<file path="src/rtl/riscv_hazard_controller_if.sv">
// Hazard-controller bundle: pipeline status coming into the controller and
// the per-stage stall/flush/MDU control going back out to the pipeline.
//   master : pipeline side (drives status, receives control)
//   slave  : controller side (receives status, drives control)
interface riscv_hazard_controller_if;
  // pipeline status
  logic [4:0]  id_rs1_addr;
  logic [4:0]  id_rs2_addr;
  logic [4:0]  ex_rd_addr;
  logic        ex_mem_read;
  logic        ex_is_mdu;
  logic        mdu_done;
  logic        branch_taken;
  logic        mem_stall;
  // pipeline control
  logic        pc_stall;
  logic        if_id_stall;
  logic        id_ex_stall;
  logic        ex_mem_stall;
  logic        if_id_flush;
  logic        id_ex_flush;
  logic        ex_mem_flush;
  logic        mem_wb_flush;
  logic        mdu_start;
  logic        busy;
  logic [15:0] stall_cycles;

  modport master (
    output id_rs1_addr, id_rs2_addr, ex_rd_addr, ex_mem_read, ex_is_mdu,
           mdu_done, branch_taken, mem_stall,
    input  pc_stall, if_id_stall, id_ex_stall, ex_mem_stall,
           if_id_flush, id_ex_flush, ex_mem_flush, mem_wb_flush,
           mdu_start, busy, stall_cycles
  );

  modport slave (
    input  id_rs1_addr, id_rs2_addr, ex_rd_addr, ex_mem_read, ex_is_mdu,
           mdu_done, branch_taken, mem_stall,
    output pc_stall, if_id_stall, id_ex_stall, ex_mem_stall,
           if_id_flush, id_ex_flush, ex_mem_flush, mem_wb_flush,
           mdu_start, busy, stall_cycles
  );
endinterface

</file>
<file path="src/rtl/riscv_hazard_controller.sv">
// RISC-V pipeline hazard controller.
// Resolves, in priority order: memory freeze, MDU hold, MDU completion,
// taken branch flush, MDU launch and load-use stall. Stall/flush/mdu_start
// are combinational from state and inputs; busy follows the MDU_WAIT state.
// stall_cycles is a saturating count of cycles with pc_stall high.
// Ports:
//   clk : rising-edge clock
//   rst : synchronous active-high reset (also forces all controls low)
//   hz  : hazard-controller interface, slave side
module riscv_hazard_controller (
  input  logic                      clk,
  input  logic                      rst,
  riscv_hazard_controller_if.slave  hz
);

  typedef enum logic {
    RUN      = 1'b0,
    MDU_WAIT = 1'b1
  } state_t;

  state_t      state;
  logic        done_pending;
  logic [15:0] stall_cnt;

  logic load_use;
  logic done_seen;
  logic pc_stall;
  logic if_id_stall;
  logic id_ex_stall;
  logic ex_mem_stall;
  logic if_id_flush;
  logic id_ex_flush;
  logic ex_mem_flush;
  logic mem_wb_flush;
  logic mdu_start;

  assign load_use  = hz.ex_mem_read && (hz.ex_rd_addr != 5'd0) &&
                     ((hz.ex_rd_addr == hz.id_rs1_addr) ||
                      (hz.ex_rd_addr == hz.id_rs2_addr));
  // a done pulse swallowed by a freeze is remembered in done_pending
  assign done_seen = hz.mdu_done || done_pending;

  always_comb begin
    pc_stall     = 1'b0;
    if_id_stall  = 1'b0;
    id_ex_stall  = 1'b0;
    ex_mem_stall = 1'b0;
    if_id_flush  = 1'b0;
    id_ex_flush  = 1'b0;
    ex_mem_flush = 1'b0;
    mem_wb_flush = 1'b0;
    mdu_start    = 1'b0;
    if (!rst) begin
      if (hz.mem_stall) begin
        pc_stall     = 1'b1;
        if_id_stall  = 1'b1;
        id_ex_stall  = 1'b1;
        ex_mem_stall = 1'b1;
        mem_wb_flush = 1'b1;
      end else if (state == MDU_WAIT) begin
        if (!done_seen) begin
          pc_stall     = 1'b1;
          if_id_stall  = 1'b1;
          id_ex_stall  = 1'b1;
          ex_mem_flush = 1'b1;
        end
        // on completion every control stays low so EX/MEM takes the result
      end else if (hz.branch_taken) begin
        if_id_flush = 1'b1;
        id_ex_flush = 1'b1;
      end else if (hz.ex_is_mdu) begin
        mdu_start    = 1'b1;
        pc_stall     = 1'b1;
        if_id_stall  = 1'b1;
        id_ex_stall  = 1'b1;
        ex_mem_flush = 1'b1;
      end else if (load_use) begin
        pc_stall    = 1'b1;
        if_id_stall = 1'b1;
        id_ex_flush = 1'b1;
      end
    end
  end

  always_ff @(posedge clk) begin
    if (rst) begin
      state        <= RUN;
      done_pending <= 1'b0;
      stall_cnt    <= '0;
    end else begin
      if (pc_stall && (stall_cnt != '1))
        stall_cnt <= stall_cnt + 16'd1;
      if (hz.mem_stall) begin
        if ((state == MDU_WAIT) && hz.mdu_done)
          done_pending <= 1'b1;
      end else if (state == MDU_WAIT) begin
        if (done_seen) begin
          state        <= RUN;
          done_pending <= 1'b0;
        end
      end else if (!hz.branch_taken && hz.ex_is_mdu) begin
        state <= MDU_WAIT;
      end
    end
  end

  assign hz.pc_stall     = pc_stall;
  assign hz.if_id_stall  = if_id_stall;
  assign hz.id_ex_stall  = id_ex_stall;
  assign hz.ex_mem_stall = ex_mem_stall;
  assign hz.if_id_flush  = if_id_flush;
  assign hz.id_ex_flush  = id_ex_flush;
  assign hz.ex_mem_flush = ex_mem_flush;
  assign hz.mem_wb_flush = mem_wb_flush;
  assign hz.mdu_start    = mdu_start;
  assign hz.busy         = (state == MDU_WAIT) && !rst;
  assign hz.stall_cycles = stall_cnt;

endmodule

</file>
<file path="src/flat_wrapper.sv">
// flat-port wrapper written by rule: the top's interface ports become plain ports
module riscv_hazard_controller_flat 
  (clk, rst, hz_id_rs1_addr, hz_id_rs2_addr, hz_ex_rd_addr, hz_ex_mem_read, hz_ex_is_mdu, hz_mdu_done, hz_branch_taken, hz_mem_stall, hz_pc_stall, hz_if_id_stall, hz_id_ex_stall, hz_ex_mem_stall, hz_if_id_flush, hz_id_ex_flush, hz_ex_mem_flush, hz_mem_wb_flush, hz_mdu_start, hz_busy, hz_stall_cycles);
  riscv_hazard_controller_if hz_i ();
  input  logic clk;
  input  logic rst;
  input wire logic [$bits(hz_i.id_rs1_addr)-1:0] hz_id_rs1_addr;
  input wire logic [$bits(hz_i.id_rs2_addr)-1:0] hz_id_rs2_addr;
  input wire logic [$bits(hz_i.ex_rd_addr)-1:0] hz_ex_rd_addr;
  input wire logic [$bits(hz_i.ex_mem_read)-1:0] hz_ex_mem_read;
  input wire logic [$bits(hz_i.ex_is_mdu)-1:0] hz_ex_is_mdu;
  input wire logic [$bits(hz_i.mdu_done)-1:0] hz_mdu_done;
  input wire logic [$bits(hz_i.branch_taken)-1:0] hz_branch_taken;
  input wire logic [$bits(hz_i.mem_stall)-1:0] hz_mem_stall;
  output wire logic [$bits(hz_i.pc_stall)-1:0] hz_pc_stall;
  output wire logic [$bits(hz_i.if_id_stall)-1:0] hz_if_id_stall;
  output wire logic [$bits(hz_i.id_ex_stall)-1:0] hz_id_ex_stall;
  output wire logic [$bits(hz_i.ex_mem_stall)-1:0] hz_ex_mem_stall;
  output wire logic [$bits(hz_i.if_id_flush)-1:0] hz_if_id_flush;
  output wire logic [$bits(hz_i.id_ex_flush)-1:0] hz_id_ex_flush;
  output wire logic [$bits(hz_i.ex_mem_flush)-1:0] hz_ex_mem_flush;
  output wire logic [$bits(hz_i.mem_wb_flush)-1:0] hz_mem_wb_flush;
  output wire logic [$bits(hz_i.mdu_start)-1:0] hz_mdu_start;
  output wire logic [$bits(hz_i.busy)-1:0] hz_busy;
  output wire logic [$bits(hz_i.stall_cycles)-1:0] hz_stall_cycles;
  assign hz_i.id_rs1_addr = hz_id_rs1_addr;
  assign hz_i.id_rs2_addr = hz_id_rs2_addr;
  assign hz_i.ex_rd_addr = hz_ex_rd_addr;
  assign hz_i.ex_mem_read = hz_ex_mem_read;
  assign hz_i.ex_is_mdu = hz_ex_is_mdu;
  assign hz_i.mdu_done = hz_mdu_done;
  assign hz_i.branch_taken = hz_branch_taken;
  assign hz_i.mem_stall = hz_mem_stall;
  assign hz_pc_stall = hz_i.pc_stall;
  assign hz_if_id_stall = hz_i.if_id_stall;
  assign hz_id_ex_stall = hz_i.id_ex_stall;
  assign hz_ex_mem_stall = hz_i.ex_mem_stall;
  assign hz_if_id_flush = hz_i.if_id_flush;
  assign hz_id_ex_flush = hz_i.id_ex_flush;
  assign hz_ex_mem_flush = hz_i.ex_mem_flush;
  assign hz_mem_wb_flush = hz_i.mem_wb_flush;
  assign hz_mdu_start = hz_i.mdu_start;
  assign hz_busy = hz_i.busy;
  assign hz_stall_cycles = hz_i.stall_cycles;
  riscv_hazard_controller u_core (.clk(clk), .rst(rst), .hz(hz_i));
endmodule
</file>
<file path="config.mk">
export PLATFORM = ihp-sg13g2
export DESIGN_NAME = riscv_hazard_controller_flat
export DESIGN_NICKNAME = d
export VERILOG_FILES = /design/src/rtl/riscv_hazard_controller_if.sv /design/src/rtl/riscv_hazard_controller.sv /design/src/flat_wrapper.sv
export SDC_FILE = /design/constraint.sdc
export NUM_CORES = 1
export LEC_CHECK = 0
export BUFFER_PORTS_ARGS = -buffer_cell sg13g2_buf_4
export CAP_MARGIN = 20
export CORE_ASPECT_RATIO = 0.8
export CORE_UTILIZATION = 25
export CTS_CLUSTER_SIZE = 6
export DETAILED_ROUTE_END_ITERATION = 16
export PLACE_DENSITY = 0.52
export SYNTH_ARGS = -nofsm -noshare
export SYNTH_HDL_FRONTEND = slang
export SYNTH_SLANG_ARGS = --single-unit
</file>
<file path="constraint.sdc">
create_clock -name clk -period 1.45 [get_ports clk]
set_input_delay 0.145 -clock clk [delete_from_list [all_inputs] [get_ports clk]]
set_output_delay 0.145 -clock clk [all_outputs]
set_load 0.01 [all_outputs]
</file>
<file path="ihp-sg13g2_excerpts/config.mk">
# Excerpt of ihp-sg13g2/config.mk
# A value set with ?= is a default, which the design's own settings replace.
export DONT_USE_CELLS += \
sg13g2_lgcp_1 \
sg13g2_sighold \
sg13g2_slgcp_1 \
sg13g2_dfrbp_2
export IO_PLACER_V ?= Metal2
export IO_PLACER_H ?= Metal3
export MIN_ROUTING_LAYER    ?= Metal2
export MAX_ROUTING_LAYER    ?= Metal5
</file>
<file path="ihp-sg13g2_excerpts/tech.lef">
# Excerpt of ihp-sg13g2/lef/sg13g2_tech.lef
LAYER Metal1
  TYPE ROUTING ;
  DIRECTION HORIZONTAL ;
  PITCH 0.42 ;
  WIDTH 0.16 ;
END Metal1
LAYER Metal2
  TYPE ROUTING ;
  DIRECTION VERTICAL ;
  PITCH 0.48 ;
  WIDTH 0.20 ;
END Metal2
LAYER Metal3
  TYPE ROUTING ;
  DIRECTION HORIZONTAL ;
  PITCH 0.42 ;
  WIDTH 0.20 ;
END Metal3
LAYER Metal4
  TYPE ROUTING ;
  DIRECTION VERTICAL ;
  PITCH 0.48 ;
  WIDTH 0.20 ;
END Metal4
LAYER Metal5
  TYPE ROUTING ;
  DIRECTION HORIZONTAL ;
  PITCH 0.42 ;
  WIDTH 0.20 ;
END Metal5
# Excerpt of ihp-sg13g2/lef/sg13g2_stdcell.lef
SITE CoreSite
  CLASS CORE ;
  SIZE 0.48 BY 3.78 ;
END CoreSite
</file>
<file path="ihp-sg13g2_excerpts/setRC.tcl">
# Excerpt of ihp-sg13g2/setRC.tcl
# Resistance in kohm and capacitance in pF, per um of wire. Final timing uses extracted values instead.
set_layer_rc -layer Metal2 -resistance 2.53519E-03 -capacitance 1.69121E-04
set_layer_rc -layer Metal3 -resistance 1.54329E-03 -capacitance 1.82832E-04
set_layer_rc -layer Metal4 -resistance 6.31424E-04 -capacitance 1.66454E-04
set_layer_rc -layer Metal5 -resistance 6.84051E-04 -capacitance 8.57431E-05
set_wire_rc -signal -resistance 2.07259E-03 -capacitance 1.73072E-04
set_wire_rc -clock -resistance 2.48603E-03 -capacitance 1.44812E-04
</file>
<file path="ihp-sg13g2_excerpts/cells.lib">
/* Parts of the Liberty data used for synthesis and timing (excerpt, values as in the source). It
   holds, for a selection of cell families, the type with the most instances after synthesis of run
   1. It also covers part of the worst setup path after layout of run 1. Some of that path's arcs
   have their delay table, in full. Of an arc's conditions, only those that set its delay on the
   path are kept. Everything else is left out. */
/* ihp-sg13g2/lib/sg13g2_stdcell_typ_1p20V_25C.lib */
library (sg13g2_stdcell_typ_1p20V_25C) {
  delay_model : table_lookup;
  capacitive_load_unit (1,pf);
  leakage_power_unit : "1pW";
  time_unit : "1ns";
  voltage_unit : "1V";
  input_threshold_pct_fall : 50;
  input_threshold_pct_rise : 50;
  nom_temperature : 25;
  nom_voltage : 1.2;
  output_threshold_pct_fall : 50;
  output_threshold_pct_rise : 50;
  slew_lower_threshold_pct_fall : 20;
  slew_lower_threshold_pct_rise : 20;
  slew_upper_threshold_pct_fall : 80;
  slew_upper_threshold_pct_rise : 80;
  operating_conditions (sg13g2_stdcell_typ_1p20V_25C) {
    process : 1;
    temperature : 25;
    voltage : 1.2;
  }
  lu_table_template (TIMING_DELAY_7x7ds1) {
    variable_1 : input_net_transition;
    variable_2 : total_output_net_capacitance;
  }
  cell (sg13g2_a21o_1) {
    area : 12.7008;
    pin (X) {
      direction : "output";
      function : "((A1*A2)+B1)";
      max_capacitance : 0.3;
      timing () {
        related_pin : "A2";
        timing_sense : positive_unate;
        timing_type : combinational;
        when : "!B1";
        cell_fall (TIMING_DELAY_7x7ds1) {
          index_1 ("0.0186, 0.0966, 0.174, 0.3294, 0.6408, 1.263, 2.5074");
          index_2 ("0.001, 0.0234, 0.039, 0.0648, 0.108, 0.18, 0.3");
          values ( \
            "0.100553, 0.165033, 0.201213, 0.259171, 0.355489, 0.515701, 0.782203", \
            "0.131804, 0.196942, 0.23306, 0.291116, 0.387456, 0.548023, 0.814058", \
            "0.153553, 0.220067, 0.256482, 0.31468, 0.411171, 0.57123, 0.837844", \
            "0.18601, 0.25557, 0.292401, 0.350942, 0.447564, 0.607951, 0.87445", \
            "0.229472, 0.306266, 0.343796, 0.40263, 0.499519, 0.660145, 0.926723", \
            "0.282862, 0.371853, 0.412092, 0.472445, 0.56862, 0.728643, 0.996356", \
            "0.351107, 0.459021, 0.503041, 0.567354, 0.664991, 0.826321, 1.09324" \
          );
        }
      }
    }
    pin (A1) {
      direction : "input";
      capacitance : 0.00271758;
      rise_capacitance : 0.00270998;
      fall_capacitance : 0.00272519;
    }
    pin (A2) {
      direction : "input";
      capacitance : 0.00280734;
      rise_capacitance : 0.00285139;
      fall_capacitance : 0.00276328;
    }
    pin (B1) {
      direction : "input";
      capacitance : 0.00263163;
      rise_capacitance : 0.00269596;
      fall_capacitance : 0.00256731;
    }
  }
  cell (sg13g2_buf_1) {
    area : 7.2576;
    pin (X) {
      direction : "output";
      function : "A";
      max_capacitance : 0.3;
      timing () {
        related_pin : "A";
        timing_sense : positive_unate;
        timing_type : combinational;
        cell_rise (TIMING_DELAY_7x7ds1) {
          index_1 ("0.0186, 0.0966, 0.174, 0.3294, 0.6408, 1.263, 2.5074");
          index_2 ("0.001, 0.0234, 0.039, 0.0648, 0.108, 0.18, 0.3");
          values ( \
            "0.0497009, 0.115315, 0.158891, 0.230819, 0.350969, 0.551218, 0.884669", \
            "0.0829743, 0.149228, 0.192875, 0.26469, 0.385024, 0.585176, 0.91895", \
            "0.103788, 0.170779, 0.214343, 0.286279, 0.406452, 0.606907, 0.940268", \
            "0.132908, 0.202704, 0.246186, 0.317797, 0.437829, 0.63809, 0.971759", \
            "0.172056, 0.249008, 0.292117, 0.363637, 0.483223, 0.683356, 1.01661", \
            "0.224761, 0.315172, 0.358203, 0.429152, 0.5489, 0.747993, 1.08054", \
            "0.295565, 0.406667, 0.45348, 0.525325, 0.64542, 0.845755, 1.1786" \
          );
        }
      }
    }
    pin (A) {
      direction : "input";
      capacitance : 0.00226339;
      rise_capacitance : 0.00229273;
      fall_capacitance : 0.00223405;
    }
  }
  cell (sg13g2_dfrbpq_1) {
    area : 48.9888;
    cell_leakage_power : 510.516;
    pin (Q) {
      direction : "output";
      function : "IQ";
      max_capacitance : 0.3;
      timing () {
        related_pin : "CLK";
        timing_sense : non_unate;
        timing_type : rising_edge;
        cell_rise (TIMING_DELAY_7x7ds1) {
          index_1 ("0.0186, 0.0966, 0.174, 0.3294, 0.6408, 1.263, 2.5074");
          index_2 ("0.001, 0.0234, 0.039, 0.0648, 0.108, 0.18, 0.3");
          values ( \
            "0.156312, 0.221556, 0.264872, 0.336742, 0.456284, 0.655461, 0.98727", \
            "0.193883, 0.259702, 0.303134, 0.374646, 0.494267, 0.693571, 1.02603", \
            "0.219552, 0.28525, 0.328671, 0.400172, 0.519756, 0.718981, 1.05283", \
            "0.258003, 0.323679, 0.367198, 0.438686, 0.558207, 0.75734, 1.0894", \
            "0.313349, 0.378983, 0.422406, 0.494019, 0.613563, 0.812697, 1.14462", \
            "0.389671, 0.455303, 0.498808, 0.570266, 0.689911, 0.889149, 1.22102", \
            "0.492522, 0.55849, 0.601935, 0.673454, 0.793027, 0.992345, 1.32417" \
          );
        }
      }
    }
    pin (CLK) {
      direction : "input";
      capacitance : 0.00276968;
      rise_capacitance : 0.00296935;
      fall_capacitance : 0.00253673;
    }
    pin (D) {
      direction : "input";
      capacitance : 0.00141962;
      rise_capacitance : 0.00140953;
      fall_capacitance : 0.00142972;
    }
    pin (RESET_B) {
      direction : "input";
      capacitance : 0.00508666;
      rise_capacitance : 0.00509659;
      fall_capacitance : 0.00507838;
    }
    ff (IQ,IQN) {
      clear : "RESET_B'";
      clocked_on : "CLK";
      next_state : "D";
    }
  }
  cell (sg13g2_inv_1) {
    area : 5.4432;
    cell_leakage_power : 63.0032;
    pin (Y) {
      direction : "output";
      function : "!(A)";
      max_capacitance : 0.3;
    }
    pin (A) {
      direction : "input";
      capacitance : 0.00286745;
      rise_capacitance : 0.0029192;
      fall_capacitance : 0.00281571;
    }
  }
  cell (sg13g2_nor2_1) {
    area : 7.2576;
    cell_leakage_power : 82.9235;
    pin (Y) {
      direction : "output";
      function : "!(A+B)";
      max_capacitance : 0.3;
    }
    pin (A) {
      direction : "input";
      capacitance : 0.00304068;
      rise_capacitance : 0.00301218;
      fall_capacitance : 0.00306918;
    }
    pin (B) {
      direction : "input";
      capacitance : 0.00291906;
      rise_capacitance : 0.00299277;
      fall_capacitance : 0.00284534;
    }
  }
  cell (sg13g2_xor2_1) {
    area : 14.5152;
    cell_leakage_power : 184.817;
    pin (X) {
      direction : "output";
      function : "(A^B)";
      max_capacitance : 0.3;
    }
    pin (A) {
      direction : "input";
      capacitance : 0.00574527;
      rise_capacitance : 0.00581365;
      fall_capacitance : 0.00567688;
    }
    pin (B) {
      direction : "input";
      capacitance : 0.00513561;
      rise_capacitance : 0.00521677;
      fall_capacitance : 0.00505445;
    }
  }
}
</file>
# Word-level counts from Yosys, hierarchy flattened
# Index checks and enable logic that the tools add are counted.
# op_classes
addsub	1
n_mux	34
n_eq_ne	4
reduce_logical	14
# ops
cell	n
two-way mux 1 bit	34
adder 16 x 1 -> 16 bit, second input constant	1
inequality test 16 bit, second input constant	1
equality test 5 bit	2
logical AND 1 bit	6
nonzero test 5 bit	1
nonzero test 2 bit	2
AND reduction 3 bit	1
zero test 1 bit	2
logical OR 1 bit	2
inequality test 2 x 1 -> 1 bit, second input constant	1
# word_totals
register_bits	18
out_inout_bits	26
wordCells	56

# Depth between registers and ports, before layout
# Gate-level depths: netlist of run 1.
# logic_depth
depth_word	10
depth_mapped	8
mapped_depth_nobuf	6

# Least setup slack after synthesis of run 1
# OpenSTA, ideal clock, no wires.
# synth_timing
kind	register to register
from	register u_core.stall_cnt[2], in the netlist u_core.hz.stall_cycles[2]
to	register u_core.stall_cnt[3], in the netlist u_core.hz.stall_cycles[3]
path_stages_with_launch	7
n_path_buf	0
period_less_slack_ns	1.272
setup_ns	0.128
required_ns	1.322
arrival_time_ns	1.144
setup_slack_ns	0.178
cell_sequence	dfrbpq_1 > and4_1 > nand4_1 > nand2b_2 > and4_1 > a21o_1 > o21ai_1
# synth_via
elab_chain_len	2
elab_cells_between_ends	3
# synth_lines
item	line_no	text
start, declared	riscv_hazard_controller.sv:23	logic [15:0] stall_cnt;
start signal, assigned	riscv_hazard_controller.sv:92	stall_cnt <= stall_cnt + 16'd1;
branches (longest 2 deep; another with adder 16 x 1 -> 16 bit)	-	
# Several ways; the timed one is not identified.
# A chain may end at the register's enable or synchronous reset.

# Worst setup path after layout of run 1
# layout_timing
from	register u_core.state
to	register u_core.stall_cnt[11], in the netlist u_core.hz.stall_cycles[11]
# layout_via
elab_chain_len	4
# layout_lines
item	line_no	text
start, declared	riscv_hazard_controller.sv:21	state_t state;
start signal, assigned	riscv_hazard_controller.sv:87	state <= RUN;
start signal, assigned	riscv_hazard_controller.sv:98	state <= RUN;
start signal, assigned	riscv_hazard_controller.sv:102	state <= MDU_WAIT;
two-way mux 1 bit	riscv_hazard_controller.sv:60	end else if (state == MDU_WAIT) begin
two-way mux 1 bit	riscv_hazard_controller.sv:54	if (hz.mem_stall) begin
two-way mux 1 bit	riscv_hazard_controller.sv:53	if (!rst) begin
logical AND 1 bit	riscv_hazard_controller.sv:91	if (pc_stall && (stall_cnt != '1))
# Every way passes these cells.

# The excerpt's cells in the synthesized netlist of run 1
# synth_cell_usage
lib_cell	n	total_area_um2
dfrbpq_1	18	881.8
nor2_1	13	94.3
inv_1	12	65.3
xor2_1	10	145.2
a21o_1	9	114.3
buf_1	6	43.5
other types (20)	81	854.5
all cells	149	2199.0

# Cell delays on the worst setup path of the routed design of run 1
# With extracted wires. A load is pins plus wire; the timer also models wire resistance, so a delay can differ from the table's value at that load.
# layout_path_start
kind	register to register
launch_clock_arrival_ns	0.1823
# layout_path_arcs
lib_cell	pins	edge_in_out	wire_delay_in_ns	in_slew_ns	fanout	output_load_pF	cell_delay_ns
dfrbpq_1	CLK to Q	rise to rise	0.0000	0.0381	8	0.0318	0.2544
mux2_1	S to X	rise to fall	0.0003	0.1345	2	0.0089	0.2057
a21o_1	A2 to X	fall to fall	0.0001	0.0508	2	0.0087	0.1357
o21ai_1	B1 to Y	fall to rise	0.0001	0.0429	3	0.0100	0.0673
buf_1	A to X	rise to rise	0.0001	0.1323	7	0.0286	0.1737
buf_1	A to X	rise to rise	0.0004	0.1231	3	0.0108	0.1190
nand3_1	A to Y	rise to fall	0.0001	0.0546	1	0.0059	0.0868
mux2_1	S to X	fall to rise	0.0001	0.0825	1	0.0021	0.1463
# layout_path_end
arrival_time_ns	1.3723
required_ns	1.5191
setup_slack_ns	0.1468

==> results.cfg, run 1 <==
[grt]
top_usage_layer = Metal2
gr-usage-all-layers = 0.0411
antenna_found_initial = 0
grt-ovfl-total = 0
grt_pass1_vias = 1274
grt_use_metal4 = 0
grt_use_metal3 = 0.0719
grt_pass1_wl_um = 7670
grt_max_degree = 9
gr-usage-metal2 = 0.0950

[yosys]
synth-seq-area-share = 0.401
synth_cell_types = 26
syn_avg_cell_area_um2 = 14.8
syn_area_um2 = 2200
ys_seq_elements = 18
ys.flop_type = dfrbpq_1
synthCells = 149
yosysWarnings = 1

[sta]
setup_ws_ps = 147
finClkSkew_ps = 2.81
relSlewSlack = 0.903
setup_tns_ps = 0
min_period_over_period = 0.899
finalCriticalPeriod_ps = 1300
drv_fanout = 0
hold_slack_ps = 166
rsz0062_at_grt = false
worst_slew_pin_slew_ps = 244
maxSlewViolCount = 0
setup_viol = 0
fmax_mhz = 767
hold_viol = 0

[hold_path]
holdPathStages = 3
hold_path_end = u_core.done_pending$_SDFFE_PP0P_
hold_path_class = primary input to flop
hold_start = hz_mdu_done

[route]
num_vias = 1211
wl_per_cell_um = 20.8
drc = 0
avgViaCountPerCell = 5.27
drt-pass1-iter-count = 4
drt_iter0_drc = 47
wirelength_um = 4770
ant_nets = 0

[floorplanning]
die_width_um = 140
start_util = 0.266
ioPinCount = 48
nWellTaps = 0
die_h_um = 119
core_area_um2 = 8270
die-area_um2 = 16600
rows = 21

[layout]
fill_cells = 561
fin_nets = 252
area_growth_pct = 43.9
n_antenna_cell = 0
final_common_cell = buf_4
final_cell_mix = 52 x buf_4, 18 x dfrbpq_1, 18 x tiehi, 16 x buf_1, 14 x inv_1
finalCoreUtilization = 0.383
final_cell_area_um2 = 3160
drive_gt1_frac = 0.243
stdcell_count = 230

[pwr]
p_leak_nw = 331
p_comb_frac = 0.124
p_int_uw = 883
max-vdd-ir-drop_uv = 2310
power_frac_clock = 0.234
finalPower_mw = 1.07
seq_power_share = 0.643
p_per_area_nw_per_um2 = 337
power_switching_uw = 183
switching_share = 0.171

[clock_network]
clkTransAtPathRegs_ps = 40
clock-sinks = 18
postCtsHoldBufs = 0
ctsLongestPathBuffers = 2
clock_latency_ps = 190
cts_max_level = 2
cts-root-buf = buf_4
numCtsBuffers = 5
cts_tree = done

[setup_path]
end_kind = flop
path_max_fanout = 8
required_ps = 1520
cp-start-kind = flop
arrival_ps = 1370
ff2ff_setup_slack_ps = 150
rr_endpoint = u_core.hz.stall_cycles[11]$_SDFFE_PP0P_
reg2reg_from = u_core.state$_SDFFE_PP0N_
critPathKind = flop to flop
ff2ff_path_depth = 7

[place]
portBuffers = 47
gp_congestion = 0.485
dp_cells = 222
dp_hpwl_um = 4040
post-place-ws_ps = 73.2
postPlaceCellArea_um2 = 3070

[flow_run]
max-cap-violations = 0

[run_status]
status = finished clean
## cell usage after synthesis (all sizes together), types with 6 or more instances
master / number / area share
nor2: 13 / 0.043
nand2: 7 / 0.023
nand2b: 6 / 0.027
xor2: 10 / 0.066
buf: 8 / 0.028
dfrbpq: 18 / 0.40
nand3: 9 / 0.037
mux2: 7 / 0.058
a21o: 9 / 0.052
nor3: 7 / 0.029
nor4: 6 / 0.030
o21ai: 6 / 0.025
inv: 12 / 0.030
## worst max-delay path, cell delays in order, from the launching register on
cell and delay (ps):
dfrbpq_1 250, mux2_1 210, a21o_1 140, o21ai_1 70, buf_1 170, buf_1 120
nand3_1 90, mux2_1 150
## kinds of logic after synthesis
kind of cell / count (synthesis) / share of synthesized area
xor gates and xnor gates: 10 / 0.0660
DFF: 18 / 0.401
buffers and inverters: 20 / 0.0578
AOI/OAI and AO/OA: 23 / 0.115
and+or+nand+nor: 70 / 0.299
other: 1 / 0.00330
muxes: 7 / 0.0578
## power groups by stage
stage | clock network (mW) | logic, mW | registers (mW)
4_1_cts | 0.261 | 0.132 | 0.685
6_report | 0.249 | 0.132 | 0.685
3_5_place_dp | 0 | 0.131 | 0.693
2_1_floorplan | 0 | 0.0589 | 0.693
3_3_place_gp | 0 | 0.132 | 0.694
5_1_grt | 0.283 | 0.144 | 0.685
## area by class of cell
cell class,count,area (um2),share of cell area
multi-input cells,110,1190,0.375
clock inverters,2,10.9,0.00344
flip-flops and latches,18,882,0.279
clock buffers,5,72.6,0.0229
inverters,12,65.3,0.0206
tie cells,18,131,0.0413
repair buffers,65,816,0.258
## flip-flops by register name, summed over array words and instances (netlist names)
register and cells:
u_core.hz.stall_cycles 16, u_core.done_pending 1, u_core.state 1
## per-layer routing
metal / wire [um] / part of all wire / vias up
Metal1: - / - / 676
Metal2: 2490 / 0.52 / 529
Metal3: 2270 / 0.48 / 6
Metal4: 10 / 0.0021 / 0
Metal5: 0 / 0 / -
## how the worst max path moves through the flow
stage,start,endpoint,slack [ps],cells after the start
5_1_grt,u_core.hz.stall_cycles[12]$_SDFFE_PP0P_,u_core.hz.stall_cycles[3]$_SDFFE_PP0P_,30,6
2_1_floorplan,u_core.hz.stall_cycles[2]$_SDFFE_PP0P_,u_core.hz.stall_cycles[3]$_SDFFE_PP0P_,180,6
3_5_place_dp,hz_ex_rd_addr[4],u_core.hz.stall_cycles[11]$_SDFFE_PP0P_,70,9
4_1_cts,u_core.hz.stall_cycles[2]$_SDFFE_PP0P_,u_core.hz.stall_cycles[10]$_SDFFE_PP0P_,70,5
3_3_place_gp,u_core.hz.stall_cycles[0]$_SDFFE_PP0P_,u_core.hz.stall_cycles[10]$_SDFFE_PP0P_,80,5
6_report,u_core.state$_SDFFE_PP0N_,u_core.hz.stall_cycles[11]$_SDFFE_PP0P_,150,7
## timing repair
| item | in CTS | in global routing |
|---|---|---|
| resized for setup | 0 | 1 |
| setup buffers | 0 | 1 |
| endpoints found under the setup margin | 0 | 4 |
Note: power is estimated with default switching activity, not from simulation.
==> inputs of run 2 (changes only) <==
Settings changed: CORE_ASPECT_RATIO 0.8 to unset, CORE_UTILIZATION 25 to 46, PLACE_DENSITY 0.52 to 0.81.
==> results.cfg, run 2 (synthesized netlist as in run 1, its figures left out) <==
[setup_path]
crit_buf_inv = 2
slowest_delay_ps = 270
cp-start-kind = flop
end_kind = flop
path_max_fanout = 8
cp_common_cell = mux2_1
arrival_ps = 1420
reg2reg_from = u_core.state$_SDFFE_PP0N_
slowest_stage = dfrbpq_1
crit_chain = mux2_1, a21o_1, o21ai_1, buf_2, buf_1, and3_1, mux2_1
critPathKind = flop to flop
required_ps = 1530
setup.worst_path.start = u_core.state$_SDFFE_PP0N_
path_delay_family = multiplexers

[clock_network]
cts_tree = done
clock_latency_ps = 200
numCtsBuffers = 5
postCtsHoldBufs = 0
cts_max_level = 2
ctsLongestPathBuffers = 2
cts-root-buf = buf_2
clock-sinks = 18
clkTransAtPathRegs_ps = 60

[sta]
setup_tns_ps = 0
finalCriticalPeriod_ps = 1340
setup_viol = 0
hold_viol = 0
min_period_over_period = 0.927
finClkSkew_ps = 11.7
relSlewSlack = 0.906
maxSlewViolCount = 0
worst_slew_pin_slew_ps = 235
fmax_mhz = 744
rsz0062_at_grt = false
setup_ws_ps = 106
drv_fanout = 0

[floorplanning]
core_area_um2 = 4410
start_util = 0.499
die-area_um2 = 10800
rows = 17
die_width_um = 104
ioPinCount = 48
die_h_um = 104
nWellTaps = 0

[layout]
area_growth_pct = 43.2
final_cell_mix = 48 x buf_4, 18 x dfrbpq_1, 18 x tiehi, 16 x buf_1, 14 x inv_1
drive_gt1_frac = 0.243
regArea_um2 = 882
fill_cells = 212
multi_input_area_um2 = 1190
fin_nets = 252
largest_reg_flops = 16
final_common_cell = buf_4
n_antenna_cell = 0

[route]
drt_iter0_drc = 63
num_vias = 1203
drt-pass1-iter-count = 4
wl_per_cell_um = 21.9
avgViaCountPerCell = 5.23
ant_nets = 0
drc = 0
wirelength_um = 5040

[pwr]
seq_power_share = 0.678
max-vdd-ir-drop_uv = 2620
switching_share = 0.179
power_frac_clock = 0.186
p_leak_nw = 99.4
p_int_uw = 823
power_switching_uw = 180
p_comb_frac = 0.136
p_per_area_nw_per_um2 = 318

[place]
dp_hpwl_um = 4200
gp_congestion = 0.581
post-place-ws_ps = 96.9
portBuffers = 47

[grt]
gr-usage-all-layers = 0.0676
grt_pass1_wl_um = 8000
grt-ovfl-total = 0
antenna_found_initial = 0
grt_pass1_vias = 1203
grt_max_degree = 9

[flow_run]
max-cap-violations = 0

[hold_path]
hold_path_class = primary input to flop
hold_start = hz_mdu_done

[run_status]
status = finished clean
[run 2: changes by cell type in the layout (fill, tap and decap cells not counted)]
cell / before / now
buf_2: 2 / 6
buf_4: 52 / 48
nor2_1: 12 / 13
nor2_2: 1 / 0
nor4_1: 6 / 5
nor4_2: 0 / 1
[run 2: worst min-delay path, cell delays in order]
cell and delay, ps:
buf_4 60, a21oi_1 70, nor3_1 30
[run 2: path summary, 6_finish.rpt]
path / cells after the start / end / slack, ps
worst min register to register: 2 / u_core.done_pending$_SDFFE_PP0P_ / 290
worst max register to register: 7 / u_core.hz.stall_cycles[5]$_SDFFE_PP0P_ / 110
worst min-delay path: 3 / u_core.done_pending$_SDFFE_PP0P_ / 140
worst max-delay path: 7 / u_core.hz.stall_cycles[5]$_SDFFE_PP0P_ / 110
[run 2: layout make-up]
cell class | count | share of cell area
multi-input cells | 110 | 0.379
flip-flops and latches | 18 | 0.280
repair buffers | 65 | 0.261
tie cells | 18 | 0.0415
inverters | 12 | 0.0207
clock buffers | 5 | 0.0144
clock inverters | 2 | 0.00346
[run 2: power groups by stage]
stage	registers (mW)	logic (mW)	clock network, mW
floorplan	0.693	0.0589	0
global placement	0.691	0.130	0
detailed placement	0.692	0.135	0
CTS	0.680	0.135	0.194
global route	0.679	0.150	0.215
finish	0.680	0.136	0.186
[run 2: per-layer routing]
metal	vias up	global-route usage	wire length [um]
Metal1	675	-	-
Metal3	26	0.0892	1890
Metal2	502	0.195	3030
Metal5	-	0	0
Metal4	0	0	117
[run 2: stage by stage]
stage	util	instance area (um2)	std cells	hold slack, ps	power, mW
4_1_cts	0.706	3120	228	130	1.01
5_1_grt	0.714	3150	230	128	1.04
6_report	0.714	3150	230	139	1.00
3_3_place_gp	0.694	3060	221	272	0.821
3_5_place_dp	0.694	3060	221	279	0.827
2_1_floorplan	-	2320	166	260	0.751
[run 2: what timing repair did]
action	in CTS	in global routing
gates resized for setup	0	2
setup buffers	0	2
endpoints found under the setup margin	0	8
==> inputs of run 3 (changes only) <==
Settings changed: CORE_UTILIZATION 46 to 51, PLACE_DENSITY 0.81 to 0.88.
==> results.cfg, run 3 (synthesized netlist as in run 1, its figures left out) <==
[setup_path]
critPathCapture = u_core.hz.stall_cycles[10]$_SDFFE_PP0P_
arrival_ps = 1430
ff2ff_path_depth = 6
required_ps = 1520
end_kind = flop
critPathKind = flop to flop
path_max_fanout = 8
ff2ff_setup_slack_ps = 90
cp-start-kind = flop
rr_endpoint = u_core.hz.stall_cycles[10]$_SDFFE_PP0P_
setup.worst_path.start = u_core.state$_SDFFE_PP0N_
reg2reg_from = u_core.state$_SDFFE_PP0N_

[place]
dp_hpwl_um = 4140
gp_congestion = 0.560
portBuffers = 47
post-place-ws_ps = 90.4

[pwr]
p_leak_nw = 88.6
p_per_area_nw_per_um2 = 323
switching_share = 0.180
seq_power_share = 0.682
power_frac_clock = 0.188
p_comb_frac = 0.130
power_switching_uw = 180
max-vdd-ir-drop_uv = 3510
finalPower_uw = 1000
p_int_uw = 820

[grt]
grt_max_degree = 9
grt-ovfl-total = 0
grt_pass1_wl_um = 7750
grt_use_metal3 = 0.0912
gr-usage-metal2 = 0.214
gr-usage-all-layers = 0.0727
grt_use_metal4 = 0.00199
grt_pass1_vias = 1192
top_usage_layer = Metal2
antenna_found_initial = 0

[route]
drt-metal2-wl_um = 2940
drt_iter0_drc = 43
wirelength_um = 4970
wl_metal3_um = 1900
drc = 0
num_vias = 1219
wl_per_cell_um = 22.2
drt-pass1-iter-count = 4
metal4WireLength_um = 127
ant_nets = 0
avgViaCountPerCell = 5.44

[layout]
area_growth_pct = 40.9
drive_gt1_frac = 0.246
fin_nets = 246
largest_reg_flops = 16
final_cell_mix = 47 x buf_4, 18 x dfrbpq_1, 18 x tiehi, 14 x inv_1, 13 x nor2_1
n_antenna_cell = 0
final_common_cell = buf_4

[clock_network]
ctsLongestPathBuffers = 2
postCtsHoldBufs = 0
cts_tree = done
cts-root-buf = buf_2
cts_max_level = 2
clkTransAtPathRegs_ps = 60
numCtsBuffers = 5
clock_latency_ps = 200
clock-sinks = 18

[floorplanning]
ioPinCount = 48
die_width_um = 101
rows = 17
nWellTaps = 0
core_area_um2 = 4190
die_h_um = 101
start_util = 0.524
die-area_um2 = 10100

[sta]
rsz0062_at_grt = false
fmax_mhz = 737
relSlewSlack = 0.916
hold_viol = 0
finalCriticalPeriod_ps = 1360
maxSlewViolCount = 0
drv_fanout = 0
setup_ws_ps = 92.8
min_period_over_period = 0.936
setup_tns_ps = 0
worst_slew_pin_slew_ps = 210
hold_slack_ps = 139
finClkSkew_ps = 9.09
setup_viol = 0

[run_status]
status = finished clean

[flow_run]
max-cap-violations = 0

[hold_path]
hold_path_class = primary input to flop
-- run 3: cell types whose count changed in the layout (fill, tap and decap cells not counted) --
| cell | delta |
|---|---|
| buf_1 | -5 |
| buf_4 | -1 |
-- run 3: power by group through the flow --
stage                     Combinational, mW  Clock (mW)  Sequential [mW]
after detailed placement              0.130           0            0.693
after global placement                0.126           0            0.693
after CTS                             0.131       0.193            0.681
after global routing                  0.143       0.216            0.681
final                                 0.130       0.188            0.681
after floorplan                      0.0589           0            0.693
-- run 3: stage by stage --
stage | area [um2] | util | std cells
3_5_place_dp | 3020 | 0.721 | 216
6_report | 3100 | 0.739 | 224
5_1_grt | 3100 | 0.739 | 224
4_1_cts | 3080 | 0.734 | 223
3_3_place_gp | 3020 | 0.721 | 216
2_1_floorplan | 2320 | - | 166
-- run 3: layout make-up --
type	count	area, um2
Clock buffer	5	45.4
Clock inverter	2	10.9
Fill cell	192	1100
Inverter	12	65.3
Multi-Input combinational cell	110	1190
Sequential cell	18	882
Tie cell	18	131
Timing Repair Buffer	59	771
-- run 3: per-layer routing --
layer   vias to the layer above  part of all wire
Metal5                        -                 0
Metal4                        0             0.026
Metal3                       29              0.38
Metal2                      521              0.59
Metal1                      669                 -
-- run 3: worst min path at each step --
stage                                     startpoint                                to  slack (ps)  depth (start not counted)
detailed placement  u_core.done_pending$_SDFFE_PP0P_  u_core.done_pending$_SDFFE_PP0P_         280                          2
global route                             hz_mdu_done  u_core.done_pending$_SDFFE_PP0P_         110                          3
global placement    u_core.done_pending$_SDFFE_PP0P_  u_core.done_pending$_SDFFE_PP0P_         280                          2
CTS                                      hz_mdu_done  u_core.done_pending$_SDFFE_PP0P_         130                          3
finish                                   hz_mdu_done  u_core.done_pending$_SDFFE_PP0P_         140                          3
floorplan                               hz_mem_stall  u_core.done_pending$_SDFFE_PP0P_         260                          2
-- run 3: critical path, stage by stage (launching register included) --
cell and delay [ps]:
dfrbpq_1 270, mux2_1 210, a21o_1 140, o21ai_1 70
buf_1 190, nand4_1 170, mux2_1 170
-- run 3: repair_timing --
action | CTS | global route
hold endpoints to repair | 0 | 0
setup buffers | 0 | 1
setup endpoints to repair | 0 | 6
resized for setup | 0 | 1
